===== src/rtl/monopix_core_if.sv =====
// monopix_core_if: token/freeze/read readout handshake between the pixel core and the readout controller
interface monopix_core_if;
    logic freeze;
    logic read;
    logic token;
    logic data_out;
    logic hit_or;
    modport master (output freeze, read, input token, data_out, hit_or);
    modport slave (input freeze, read, output token, data_out, hit_or);
endinterface


===== src/rtl/monopix_core.sv =====
// monopix_core: pixel hit time-stamping, priority arbitration and 27-bit serial readout (optional MONOPIX_TEST_PATTERN_EN adds en_test_pattern)
module monopix_core #(
    parameter int NCOL = 4,
    parameter int NROW = 8
) (
    input  logic                 clk_bx,
    input  logic                 reset,
    input  logic                 reset_bcid,
    input  logic [NROW*NCOL-1:0] ana_hit,
    input  logic [NCOL-1:0]      en_col,
    input  logic                 inj_pulse,
    input  logic [NCOL-1:0]      inj_col,
    input  logic [NROW-1:0]      inj_row,
    input  logic [NCOL-1:0]      dig_mon_sel,
`ifdef MONOPIX_TEST_PATTERN_EN
    input  logic                 en_test_pattern,
`endif
    monopix_core_if.slave        ro
);
    localparam int NPIX = NROW * NCOL;
    typedef enum logic [1:0] {IDLE, HIGH, DONE} pix_state_t;
    pix_state_t      state [NPIX];
    pix_state_t      state_nx [NPIX];
    logic [5:0]      le [NPIX];
    logic [5:0]      le_nx [NPIX];
    logic [5:0]      te [NPIX];
    logic [5:0]      te_nx [NPIX];
    logic [NPIX-1:0] eff, prev, ready, ready_q, win_1h, clr;
    logic [5:0]      bcid, gray, win_col, win_le, win_te;
    logic [8:0]      win_row;
    logic [26:0]     sr, word;
    logic            read_q, rd_edge, any_ready, tp, token_q, data_q, hit_or_q;

`ifdef MONOPIX_TEST_PATTERN_EN
    assign tp = en_test_pattern;
`else
    assign tp = 1'b0;
`endif

    assign gray        = bcid ^ (bcid >> 1);
    assign rd_edge     = ro.read & ~read_q;
    assign clr         = (rd_edge & ~tp) ? win_1h : '0;
    assign word        = tp ? {6'h3F, 6'h15, 6'h2A, 9'h155}
                            : any_ready ? {win_col, win_te, win_le, win_row} : '0;
    assign ro.token    = token_q;
    assign ro.data_out = data_q;
    assign ro.hit_or   = hit_or_q;

    // effective hits and ready set; during freeze only pixels already ready stay ready
    always_comb begin
        eff   = '0;
        ready = '0;
        for (int c = 0; c < NCOL; c++)
            for (int r = 0; r < NROW; r++) begin
                eff[r*NCOL+c]   = en_col[c] & (ana_hit[r*NCOL+c] | (inj_pulse & inj_col[c] & inj_row[r]));
                ready[r*NCOL+c] = (state[r*NCOL+c] == DONE) & (~ro.freeze | ready_q[r*NCOL+c]);
            end
    end

    // priority pick: scanning from the far corner lets the lowest column, then lowest row, win
    always_comb begin
        any_ready = 1'b0;
        win_1h    = '0;
        win_col   = '0;
        win_row   = '0;
        win_le    = '0;
        win_te    = '0;
        for (int c = NCOL - 1; c >= 0; c--)
            for (int r = NROW - 1; r >= 0; r--)
                if (ready[r*NCOL+c]) begin
                    any_ready = 1'b1;
                    win_1h    = '0;
                    win_1h[r*NCOL+c] = 1'b1;
                    win_col   = 6'(c);
                    win_row   = 9'(r);
                    win_le    = le[r*NCOL+c];
                    win_te    = te[r*NCOL+c];
                end
    end

    // per-pixel next state: a clear overrides any edge seen in the same cycle
    always_comb begin
        for (int p = 0; p < NPIX; p++) begin
            state_nx[p] = state[p];
            le_nx[p]    = le[p];
            te_nx[p]    = te[p];
            if (clr[p])
                state_nx[p] = IDLE;
            else if (state[p] == IDLE && eff[p] && !prev[p]) begin
                state_nx[p] = HIGH;
                le_nx[p]    = gray;
            end else if (state[p] == HIGH && !eff[p] && prev[p]) begin
                state_nx[p] = DONE;
                te_nx[p]    = gray;
            end
        end
    end

    // pixel state, time stamps and edge-detect history
    always_ff @(posedge clk_bx or posedge reset) begin
        if (reset) begin
            for (int p = 0; p < NPIX; p++) begin
                state[p] <= IDLE;
                le[p]    <= '0;
                te[p]    <= '0;
            end
            prev    <= '0;
            ready_q <= '0;
        end else begin
            for (int p = 0; p < NPIX; p++) begin
                state[p] <= state_nx[p];
                le[p]    <= le_nx[p];
                te[p]    <= te_nx[p];
            end
            prev    <= eff;
            ready_q <= ready;
        end
    end

    // BCID counter, read edge history, serialiser and registered status outputs
    always_ff @(posedge clk_bx or posedge reset) begin
        if (reset) begin
            bcid     <= '0;
            read_q   <= 1'b0;
            sr       <= '0;
            data_q   <= 1'b0;
            token_q  <= 1'b0;
            hit_or_q <= 1'b0;
        end else begin
            bcid     <= reset_bcid ? 6'd0 : bcid + 6'd1;
            read_q   <= ro.read;
            sr       <= rd_edge ? word : {sr[25:0], 1'b0};
            data_q   <= sr[26];
            token_q  <= tp | (|ready);
            hit_or_q <= |(eff & {NROW{dig_mon_sel}});
        end
    end
endmodule


===== src/flat_wrapper.sv =====
// flat-port wrapper written by rule: the top's interface ports become plain ports
module monopix_core_flat 
#(
    parameter int NCOL = 4,
    parameter int NROW = 8
)
  (clk_bx, reset, reset_bcid, ana_hit, en_col, inj_pulse, inj_col, inj_row, dig_mon_sel, ro_freeze, ro_read, ro_token, ro_data_out, ro_hit_or);
  monopix_core_if ro_i ();
  input  logic clk_bx;
  input  logic reset;
  input  logic reset_bcid;
  input  logic [NROW*NCOL-1:0] ana_hit;
  input  logic [NCOL-1:0] en_col;
  input  logic inj_pulse;
  input  logic [NCOL-1:0] inj_col;
  input  logic [NROW-1:0] inj_row;
  input  logic [NCOL-1:0] dig_mon_sel;
  input wire logic [$bits(ro_i.freeze)-1:0] ro_freeze;
  input wire logic [$bits(ro_i.read)-1:0] ro_read;
  output wire logic [$bits(ro_i.token)-1:0] ro_token;
  output wire logic [$bits(ro_i.data_out)-1:0] ro_data_out;
  output wire logic [$bits(ro_i.hit_or)-1:0] ro_hit_or;
  assign ro_i.freeze = ro_freeze;
  assign ro_i.read = ro_read;
  assign ro_token = ro_i.token;
  assign ro_data_out = ro_i.data_out;
  assign ro_hit_or = ro_i.hit_or;
  monopix_core #(.NCOL(NCOL), .NROW(NROW)) u_core (.clk_bx(clk_bx), .reset(reset), .reset_bcid(reset_bcid), .ana_hit(ana_hit), .en_col(en_col), .inj_pulse(inj_pulse), .inj_col(inj_col), .inj_row(inj_row), .dig_mon_sel(dig_mon_sel), .ro(ro_i));
endmodule

===== config.mk =====
export PLATFORM = asap7
export DESIGN_NAME = monopix_core_flat
export DESIGN_NICKNAME = d
export VERILOG_FILES = /design/src/rtl/monopix_core_if.sv /design/src/rtl/monopix_core.sv /design/src/flat_wrapper.sv
export SDC_FILE = /design/constraint.sdc
export NUM_CORES = 1
export LEC_CHECK = 0
export BUFFER_PORTS_ARGS = -buffer_cell BUFx2_ASAP7_75t_R
export CAP_MARGIN = 20
export CORE_ASPECT_RATIO = 0.9
export CORE_MARGIN = 1.5
export CORE_UTILIZATION = 45
export CORNER = BC
export DETAILED_ROUTE_END_ITERATION = 10
export SLEW_MARGIN = 10
export SYNTH_ARGS = -nofsm -noshare
export SYNTH_HDL_FRONTEND = slang
export SYNTH_SLANG_ARGS = --single-unit

===== constraint.sdc =====
# times in ps, capacitances in fF
create_clock -name clk_bx -period 1650 [get_ports clk_bx]
set_clock_uncertainty 10 [all_clocks]
set_input_delay 247.5 -clock clk_bx [delete_from_list [all_inputs] [get_ports clk_bx]]
set_output_delay 247.5 -clock clk_bx [all_outputs]
set_load 2 [all_outputs]

-- Word level (Yosys, flattened, before mapping)
Index checks and enable logic that the tools add are counted.
W data, S select, Z words.
- output and inout bits: 3
- bits in registers: 549
- logic and storage cells: 1016
- add/subtract/negate cells: 1
- bitwise operators: 233
- mux-type cells: 292
- eq/ne operators: 64
- reduce and logical (&&, ||, !) cells: 322
- operator list (cell ; count):
    $mux W32 ; 33
    $mux W6 ; 65
    $mux W2 ; 128
    $logic_and A1 B1 Y1 ; 128
    $and A1 B1 Y1 ; 101
    $mux W3 ; 32
    $reduce_and A3 Y1 ; 32
    $reduce_bool A3 Y1 ; 32
    $not A1 Y1 ; 66
    $eq A2 B1 Y1 const B ; 32
    $eq A2 B2 Y1 const B ; 32
    $logic_not A1 Y1 ; 64
    $logic_not A2 Y1 ; 32
    $or A1 B1 Y1 ; 64
    $reduce_and A2 Y1 ; 32
    $reduce_or A32 Y1 ; 2
    $and A32 B32 Y32 ; 1
    $mux W1 ; 32
    $mux W27 ; 1
    $mux W23 ; 1
    $add A6 B1 Y6 const B ; 1
    $xor A6 B5 Y6 ; 1

-- Depth between registers and ports, before layout
Gate-level depths: netlist (run 1).
- word-level depth: 38
- mapped depth: 13
- gate-level depth less buffers: 10

-- Worst setup path after synthesis (run 1)
OpenSTA, ideal clock, no wires.
- path kind: input port to flip-flop
- start point: input port ro_freeze
- end point: register u_core.sr[15]
- path slack: 1139.6 ps
- library setup time: 15.0 ps
- path buffers: 3
- data arrival time: 485.4 ps
- stages on the path: 12
- path through: BUFx6f BUFx6f AND2x2 OA33x2 BUFx2 OA211x2 OA211x2 OA211x2 OA21x2 OA21x2 OA211x2 OAI21x1
- word-level cells in the longest chain between the ends: 37
- RTL lines (element ; line ; text):
    start: declaration ; flat_wrapper.sv:18 ; input wire logic [$bits(ro_i.freeze)-1:0] ro_freeze;
    $not A1 Y1 (*) ; monopix_core.sv:56 ; ready[r*NCOL+c] = (state[r*NCOL+c] == DONE) & (~ro.freeze | ready_q[r*NCOL+c]);
    $or A1 B1 Y1 ; monopix_core.sv:56 ;
    $and A1 B1 Y1 ; monopix_core.sv:56 ;
    $mux W6 or $mux W1 (tied branches) (32 in series) ; monopix_core.sv:70 ; if (ready[r*NCOL+c]) begin
    $mux W23 (*) ; monopix_core.sv:44 ; : any_ready ? {win_col, win_te, win_le, win_row} : '0;
    $mux W27 (*) ; monopix_core.sv:132 ; sr <= rd_edge ? word : {sr[25:0], 1'b0};
    end signal: assignment ; monopix_core.sv:132 ;
    end: declaration ; monopix_core.sv:31 ; logic [26:0] sr, word;
Every way passes the cells marked *; elsewhere a longest branch is shown, timed or not.
A chain may end at the register's enable or synchronous reset.

-- Worst setup path after layout (run 1)
- start point: input port ro_freeze
- end point: register u_core.state[41] (netlist bit)
- RTL lines (element ; line ; text):
    $not A1 Y1 (*) ; monopix_core.sv:56 ;
    $or A1 B1 Y1 (*) ; monopix_core.sv:56 ;
    $and A1 B1 Y1 (*) ; monopix_core.sv:56 ;
    net u_core.ready[8] ; monopix_core.sv:28 ; logic [NPIX-1:0] eff, prev, ready, ready_q, win_1h, clr;
    $mux W32 (*) (3 in series) ; monopix_core.sv:70 ;
    $mux W32 (*) ; monopix_core.sv:42 ; assign clr = (rd_edge & ~tp) ? win_1h : '0;
    $reduce_bool A3 Y1 (no line) or $mux W2 (tied branches) ; n/a ;
    end signal: indexed assignment ; monopix_core.sv:111 ; state[p] <= state_nx[p];
    end: declaration ; monopix_core.sv:22 ; pix_state_t state [NPIX];
The timed path passes the listed nets; every way through them passes the cells marked *.

==> flow_metrics.tcl, run 1 <==
set metrics [dict create \
    status "finished clean" \
    rsz0062_at_grt "false" \
    final_cell_mix "DFFASRHQNx1, TIEHIx1, OA21x2" \
    nNetsFinal 3094 \
    route.antenna.remaining_nets 0 \
    drv_slew 0 \
    p_int_w 0.001016 \
    cts_sinks 549 \
    ios 61 \
    setup_tns_ps 0 \
    first_global_vias 23410 \
    timing.final.crit_share 0.3640 \
    post_cts_resized 0 \
    ys_seq_elements 549 \
    start_util 0.4542 \
    final_cells 3319 \
    placed_cells 3264 \
    drt-total-wl_mm 10.23 \
    min_path_type "register to register" \
    p_sw_w 0.0004937 \
    yosysTopAreaCell "DFFASRHQNx1" \
    grt_use_m4 0.02905 \
    netlist_area_um2 400.1 \
    reg2regPathDepth 10 \
    dp_slack_ps 980.3 \
    avgSynthCellArea_um2 0.1558 \
    drt_first_pass_iters 6 \
    place.gp.congestion 0.6395 \
    dp_hpwl_mm 7.135 \
    p_comb_frac 0.315 \
    cts_tree "done" \
    startpoint "ro_freeze" \
    rrSetupSlack_ps 1269 \
    clk_latency_ps 83 \
    die_area_um2 1077 \
    pwr-share-seq 0.423 \
    r2r_start "u_core.state[46]" \
    worst_pin_slew_ps 297.3 \
    dr_total_vias 27920 \
    wl_per_cell_um 3.083 \
    worstSetupEndpoint "u_core.state[41]" \
    grt_pass1_wl_mm 14.82 \
    max_freq_ghz 1.665 \
    grt_max_degree 134 \
    die_y_um 31.29 \
    rows 104 \
    p_per_area_nw_per_um2 3454 \
    vias_per_cell 8.413 \
    yosys_warnings 1 \
    synth.yosys.seq_area_share 0.5201 \
    max_cap_violations 0 \
    remaining_drc_errors 0 \
    ys_top_cells_by_area "DFFASRHQNx1, OA21x2, NAND2x1" \
    drive_gt1_frac 0.2822 \
    p_leak_nw 223.3 \
    grt_overflow 0 \
    r2r-end "u_core.state[41]" \
    p_sw_frac 0.3270 \
    clk_pin_slew_worst_paths_ps 15 \
    coreArea_um2 881.0 \
    clock_path_buffers 3 \
    use_m3 0.2137 \
    antenna_cells 0 \
    grt_use_total 0.1103 \
    cp.required_ps 1701 \
    startpoint_type "primary input" \
    io_buffers 60 \
    min_period_ps 600.6 \
    die_w_um 34.43 \
    cts_setup_buffers 0 \
    max_slew_margin 0.07105 \
    worstPathMaxFanout 39 \
    hold_violations 0 \
    path_class "primary input to register" \
    end_kind "register" \
    synth_top_area_frac 0.5201 \
    drtIter0Drc 927 \
    hold_buffers 0 \
    yosysUniqueCellTypes 48 \
    arrival_ps 652 \
    final_util 0.4963 \
    htreeDepth 1 \
    peakVddDrop_v 0.001439 \
    setup_viol 0 \
    hold_ws_ps 20.66 \
    syn_inst 2569 \
    clock-root-buffer "BUFx8" \
    gr-usage-m2 0.2832 \
    area_growth_pct 9.262 \
    clkPwrFrac 0.262 \
    numCtsBuffers 30 \
    grt-busiest-layer "M2" \
    setup_ws_ps 1049 \
]
per-stage QoR:
step | total power, W | area [µm²]
floorplan | 0.001073 | 424.1
global placement | 0.001115 | 423.3
detailed placement | 0.001118 | 423.7
CTS | 0.001510 | 436.9
global route | 0.001550 | 437.2
finish | 0.001510 | 437.2
kinds of logic (layout without fill, tap and decap cells):
| logic type | Yosys count | after routing | share of synthesized area |
|---|---|---|---|
| other cells | 1 | 549 | 0.0001093 |
| compound gates | 865 | 865 | 0.2405 |
| xor+xnor | 6 | 6 | 0.002405 |
| simple gates | 827 | 827 | 0.1871 |
| buf+inv | 321 | 262 | 0.04981 |
| flops | 549 | 549 | 0.5201 |
area by class of cell:
type	count	area, µm²
clock inverter	7	0.9914
clock buffer	47	12.22
tie	549	24.01
sequential	549	208.1
timing repair buffer	73	6.211
multi-input combinational	1698	172.0
inverter	135	5.992
fill	4388	443.8
tap	261	7.611
critical path, cell delays in order:
cell     delay [ps]
BUFx2            54
AND2x2           38
OR3x2            43
INVx1            34
NOR2x2           29
AND4x1           36
AND3x1           46
AND2x4           36
AND3x4           22
AND3x1           22
AOI22x1          14
sequential cells by signal, indices dropped and copies added (netlist names):
| signal | flops |
|---|---|
| u_core.bcid | 6 |
| u_core.le | 192 |
| u_core.prev | 32 |
| u_core.read_q | 1 |
| u_core.ready_q | 32 |
| u_core.ro.data_out | 1 |
| u_core.ro.hit_or | 1 |
| u_core.ro.token | 1 |
| u_core.sr | 27 |
| u_core.state | 64 |
| u_core.te | 192 |
Yosys cell counts (all sizes together):
cell	n
AO221	45
AOI21	7
OR2	43
AO33	4
AOI221	6
OAI22	14
AND5	4
INV	135
AOI22	14
AND2	61
OR3	87
AO211	3
BUF	186
AO32	13
OA31	2
XNOR2	1
NAND2	457
OA211	78
NOR2	15
AO222	1
TIEHI	1
NOR3	1
XOR2	5
DFFASRHQN	549
OA21	491
AOI211	3
OR5	5
OR4	46
OA33	3
OAI21	10
AO22	43
OA22	17
AO21	100
AND3	83
AND4	22
NAND3	3
OA222	11
power by group through the flow:
stage | logic (W) | clock network [W] | registers (W)
floorplan | 0.000411 | 0 | 0.000663
global placement | 0.000467 | 0 | 0.000648
detailed placement | 0.000470 | 0 | 0.000648
CTS | 0.000471 | 0.000400 | 0.000639
global route | 0.000493 | 0.000414 | 0.000643
finish | 0.000475 | 0.000396 | 0.000639
metal layers:
layer / share of wire / wire length (µm) / up-vias
M2: 0.39 / 3950 / 16510
M4: 0.12 / 1204 / 134
M7: 0 / 0 / -
M3: 0.47 / 4835 / 1923
M5: 0.022 / 226 / 2
M6: 0.0016 / 16 / 0
M1: - / - / 9350
worst min-delay path by stage:
stage | startpoint | end | slack (ps) | cells after the start
after detailed placement | u_core.sr[26] | u_core.ro.data_out | 22 | 1
final | u_core.sr[24] | u_core.sr[25] | 21 | 1
after global placement | u_core.sr[26] | u_core.ro.data_out | 21 | 1
after global routing | u_core.sr[24] | u_core.sr[25] | 22 | 1
after floorplan | u_core.sr[26] | u_core.ro.data_out | 21 | 1
after CTS | u_core.sr[24] | u_core.sr[25] | 22 | 1
No activity file was read; power rests on OpenSTA's default activity.
==> inputs of run 2 (changes only) <==
--- a/config.mk
+++ b/config.mk
@@ -12,6 +12,7 @@
 export CORE_UTILIZATION = 45
 export CORNER = BC
 export DETAILED_ROUTE_END_ITERATION = 10
+export PLACE_DENSITY = 0.65
 export SLEW_MARGIN = 10
 export SYNTH_ARGS = -nofsm -noshare
 export SYNTH_HDL_FRONTEND = slang
==> constraint.sdc (replaced) <==
# times in ps, capacitances in fF
create_clock -name clk_bx -period 481 [get_ports clk_bx]
set_clock_uncertainty 10 [all_clocks]
set_input_delay 72.15 -clock clk_bx [delete_from_list [all_inputs] [get_ports clk_bx]]
set_output_delay 72.15 -clock clk_bx [all_outputs]
set_load 2 [all_outputs]
==> flow_metrics.tcl, run 2 (synthesis gave the netlist of run 1 again) <==
set metrics [dict create \
    rsz0062_at_grt "false" \
    worstPathMaxFanout 14 \
    final_cell_mix "DFFASRHQNx1, TIEHIx1, OA21x2" \
    dr_total_vias 28290 \
    p_total_w 0.005107 \
    die_area_um2 1077 \
    biggestRegsByFlops "u_core.le (192), u_core.te (192), u_core.state (64)" \
    post_cts_resized 0 \
    dp_hpwl_mm 7.034 \
    ios 61 \
    drtIter0Drc 872 \
    peakVddDrop_v 0.005771 \
    nNetsFinal 3134 \
    clock-root-buffer "BUFx8" \
    setup_tns_ps 0 \
    clk_latency_ps 83 \
    hold_buffers 29 \
    grt_overflow 0 \
    setup_viol 0 \
    die_w_um 34.43 \
    worst_pin_slew_ps 334.0 \
    min_period_ps 361.3 \
    p_per_area_nw_per_um2 11640 \
    drive_gt1_frac 0.2917 \
    start_util 0.4542 \
    cp.required_ps 535 \
    die_y_um 31.29 \
    cts_setup_buffers 0 \
    cts_sinks 549 \
    placed_area_um2 424.5 \
    grt_use_total 0.1098 \
    rrSetupSlack_ps 124 \
    violations "slew limit" \
    worstSetupEndpoint "u_core.state[49]" \
    worstHoldPathCells 2 \
    numCtsBuffers 29 \
    hold_violations 0 \
    r2r-end "u_core.sr[11]" \
    crit_path_max_incr_delay_ps 44 \
    route.antenna.remaining_nets 0 \
    max_freq_ghz 2.767 \
    crit_path_frequent_cell "AND3x1" \
    arrival_ps 415 \
    max_cap_violations 0 \
    htreeDepth 1 \
    place.gp.congestion 0.6118 \
    hold_ws_ps 3.378 \
    coreArea_um2 881.0 \
    remaining_drc_errors 0 \
    grt_max_degree 96 \
    timing.final.crit_share 0.7512 \
    drt_first_pass_iters 5 \
    rows 104 \
    clk_pin_slew_worst_paths_ps 21 \
    wl_per_cell_um 3.029 \
    first_global_vias 23800 \
    final_area_um2 438.7 \
    area_growth_pct 9.627 \
    io_buffers 60 \
    max_slew_margin -0.04366 \
    path_class "primary input to register" \
    path_cells "BUFx2, BUFx3, AND2x2, OR3x2, INVx1, NOR2x2, AND4x1, AND3x1, AND2x4, AND3x4, AND3x1, AOI22x1" \
    final_util 0.4979 \
    grt_pass1_wl_mm 14.88 \
    drt-total-wl_mm 10.18 \
    p_leak_nw 223.7 \
    vias_per_cell 8.420 \
    drv_slew 37 \
    min_path_type "primary input to register" \
    startpoint "ro_freeze" \
    slowest_stage "OR3x2" \
    reg2regPathDepth 9 \
    antenna_cells 0 \
    startpoint_type "primary input" \
    cts_tree "done" \
    r2r_start "u_core.state[59]" \
    clock_path_buffers 3 \
    nFillCells 4327 \
    end_kind "register" \
    status "finished with violations" \
]
[run 2: cell types whose count changed in the layout (fill, tap and decap cells not counted), moves of 2 or more]
| cell | previous run | this run |
|---|---|---|
| INVx3 | 3 | 5 |
| BUFx8 | 4 | 11 |
| BUFx12 | 9 | 2 |
| BUFx3 | 7 | 20 |
| BUFx16f | 30 | 26 |
| INVx5 | 3 | 0 |
| BUFx2 | 66 | 97 |
| INVx4 | 0 | 3 |
[run 2: through the flow]
step	setup WS, ps	instances
after CTS	126.6	3358
after global routing	116.0	3360
final	119.7	3360
after global placement	55.05	3275
after detailed placement	47.62	3275
after floorplan	50.98	3117
[run 2: worst min path at each step]
stage | endpoint | startpoint
finish | u_core.prev[13] | en_col[1]
floorplan | u_core.ro.data_out | u_core.sr[26]
global placement | u_core.ro.data_out | u_core.sr[26]
detailed placement | u_core.ro.data_out | u_core.sr[26]
CTS | u_core.prev[1] | en_col[1]
global route | u_core.prev[18] | ana_hit[18]
[run 2: area by class of cell]
| type | instances | area [µm²] | share of cell area |
|---|---|---|---|
| clock inverters | 9 | 0.7727 | 0.001762 |
| inverters | 135 | 6.109 | 0.01393 |
| well taps | 261 | 7.611 | 0.01735 |
| clock buffers | 45 | 11.17 | 0.02546 |
| flip-flops and latches | 549 | 208.1 | 0.4744 |
| multi-input cells | 1698 | 172.0 | 0.3922 |
| tie cells | 549 | 24.01 | 0.05474 |
| repair buffers | 114 | 8.821 | 0.02011 |
[run 2: critical path: cells and delay by family]
family	cells	cell delay, ps
AND/OR/NAND/NOR	8	216
AO/OA/AOI/OAI	1	14
buffers and inverters	3	90
[run 2: where the power goes]
group	switching (W)	internal, W
Clock	0.000614	0.000658
Sequential	0.000252	0.00194
Combinational	0.000820	0.000819
[run 2: layer usage]
layer / GRT usage / vias up / wire length, µm
M7: 0 / - / 0
M5: 0.01061 / 6 / 154
M1: - / 9431 / -
M2: 0.2770 / 16420 / 3717
M3: 0.2139 / 2289 / 4848
M4: 0.03735 / 145 / 1454
M6: 0 / 2 / 1
==> inputs of run 3 (changes only) <==
==> constraint.sdc (replaced) <==
# times in ps, capacitances in fF
create_clock -name clk_bx -period 300 [get_ports clk_bx]
set_clock_uncertainty 10 [all_clocks]
set_input_delay 45 -clock clk_bx [delete_from_list [all_inputs] [get_ports clk_bx]]
set_output_delay 45 -clock clk_bx [all_outputs]
set_load 2 [all_outputs]
==> flow_metrics.tcl, run 3 (synthesis gave the netlist of run 1 again) <==
set metrics [dict create \
    area_growth_pct 15.41 \
    max_slew_margin 0.2509 \
    coreArea_um2 881.0 \
    min_period_ps 295.4 \
    r2r-end "u_core.sr[15]" \
    worstHoldPathCells 4 \
    grt_max_degree 105 \
    arrival_ps 343 \
    end_kind "register" \
    wl_per_cell_um 2.984 \
    biggestRegsByFlops "u_core.le (192), u_core.te (192), u_core.state (64)" \
    die_area_um2 1077 \
    reg2regPathDepth 11 \
    peakVddDrop_v 0.009284 \
    cp.required_ps 348 \
    first_global_vias 25120 \
    dp_slack_ps -34.91 \
    clk_pin_slew_worst_paths_ps 17 \
    clk_latency_ps 83 \
    grt_use_total 0.1164 \
    setup_viol 0 \
    io_buffers 60 \
    p_leak_nw 248.6 \
    cts_sinks 549 \
    worst_pin_slew_ps 239.7 \
    grt_pass1_wl_mm 15.68 \
    min_to "u_core.prev[27]" \
    remaining_drc_errors 0 \
    clock_path_buffers 3 \
    die_w_um 34.43 \
    drt-total-wl_mm 10.78 \
    status "finished clean" \
    drtIter0Drc 955 \
    dr_total_vias 29550 \
    cts_tree "done" \
    grt_overflow 0 \
    min_from "inj_col[3]" \
    htreeDepth 1 \
    antenna_cells 0 \
    drive_gt1_frac 0.3464 \
    r2r_start "u_core.state[56]" \
    drv_slew 0 \
    max_cap_violations 0 \
    drt_first_pass_iters 4 \
    clock-root-buffer "BUFx8" \
    final_util 0.5242 \
    startpoint_type "register" \
    nNetsFinal 3388 \
    vias_per_cell 8.180 \
    p_per_area_nw_per_um2 18190 \
    max_freq_ghz 3.385 \
    rsz0062_at_grt "false" \
    hold_violations 0 \
    dp_hpwl_mm 7.775 \
    rows 104 \
    timing.final.crit_share 0.9848 \
    place.gp.congestion 0.6392 \
    rrSetupSlack_ps 5 \
    start_util 0.4542 \
    min_path_type "primary input to register" \
    die_y_um 31.29 \
    worstPathMaxFanout 10 \
    nFillCells 4305 \
    numCtsBuffers 28 \
    path_class "register to register" \
    final_cell_mix "DFFASRHQNx1, TIEHIx1, OA21x2" \
    ios 61 \
    route.antenna.remaining_nets 0 \
    setup_ws_ps 4.569 \
]
## run 3: changes by cell type in the layout (fill, tap and decap cells not counted), sizes merged
cell and delta:
INV +6, CKINVDC +2, BUF +245
## run 3: metal layers
layer	wire length, µm	up-vias	GRT usage
M1	-	9937	-
M2	3863	17070	0.2893
M3	5262	2363	0.2347
M4	1414	178	0.02969
M5	239	4	0.01586
M6	1	0	0
M7	0	-	0
## run 3: final cells by class
type,instances,area (µm²),share of cell area
clock buffer,35,9.798,0.02122
clock inverter,17,2.041,0.004420
inverter,135,6.109,0.01323
multi-input combinational,1698,172.4,0.3733
sequential,549,208.1,0.4507
tap,261,7.611,0.01648
tie,549,24.01,0.05200
timing repair buffer,369,31.73,0.06870
## run 3: worst max-delay path, stage by stage, from the launching register on
cell and delay, ps:
DFFASRHQNx1 48, INVx1 17, BUFx6f 18, OR3x1 17, INVx1 13, OA211x2 25
OA211x2 31, OA211x2 23, OA21x2 19, OA21x2 17, OA211x2 23, OAI21x1 10
## run 3: worst max-delay path by stage
| stage | slack (ps) | depth (start not counted) | from | end |
|---|---|---|---|---|
| 2_1_floorplan | -0.8 | 12 | ro_freeze | u_core.sr[15] |
| 5_1_grt | 0.2 | 9 | u_core.state[24] | u_core.sr[15] |
| 6_report | 5 | 11 | u_core.state[56] | u_core.sr[15] |
| 3_5_place_dp | -35 | 12 | ro_freeze | u_core.sr[20] |
| 4_1_cts | 1 | 11 | u_core.state[56] | u_core.sr[15] |
| 3_3_place_gp | -31 | 11 | ro_freeze | u_core.sr[10] |
## run 3: repair_timing
| action | 4_1_cts | 5_1_grt |
|---|---|---|
| hold buffers | 124 | 0 |
| setup buffers | 0 | 4 |
| gates resized for setup | 0 | 3 |
| endpoints found under the hold margin | 189 | 0 |
| setup endpoints to repair | 0 | 11 |
## run 3: power breakdown
part | internal, W | switching [W] | total [W]
registers | 0.00311 | 0.000413 | 0.00353
clock network | 0.000972 | 0.00102 | 0.00199
logic | 0.00150 | 0.00139 | 0.00288
## run 3: metrics by stage
step / hold WS [ps] / std cells / power, W / setup TNS, ps / instance area, µm²
6_report: 6.618 / 3613 / 0.008402 / 0 / 461.8
5_1_grt: 1.612 / 3613 / 0.008607 / 0 / 461.8
4_1_cts: 0.8000 / 3609 / 0.008385 / 0 / 461.4
3_5_place_dp: 22.05 / 3433 / 0.006383 / -499.5 / 440.5
3_3_place_gp: 21.98 / 3433 / 0.006358 / -443.4 / 440.5
2_1_floorplan: 20.83 / 3117 / 0.005788 / -1.591 / 424.7
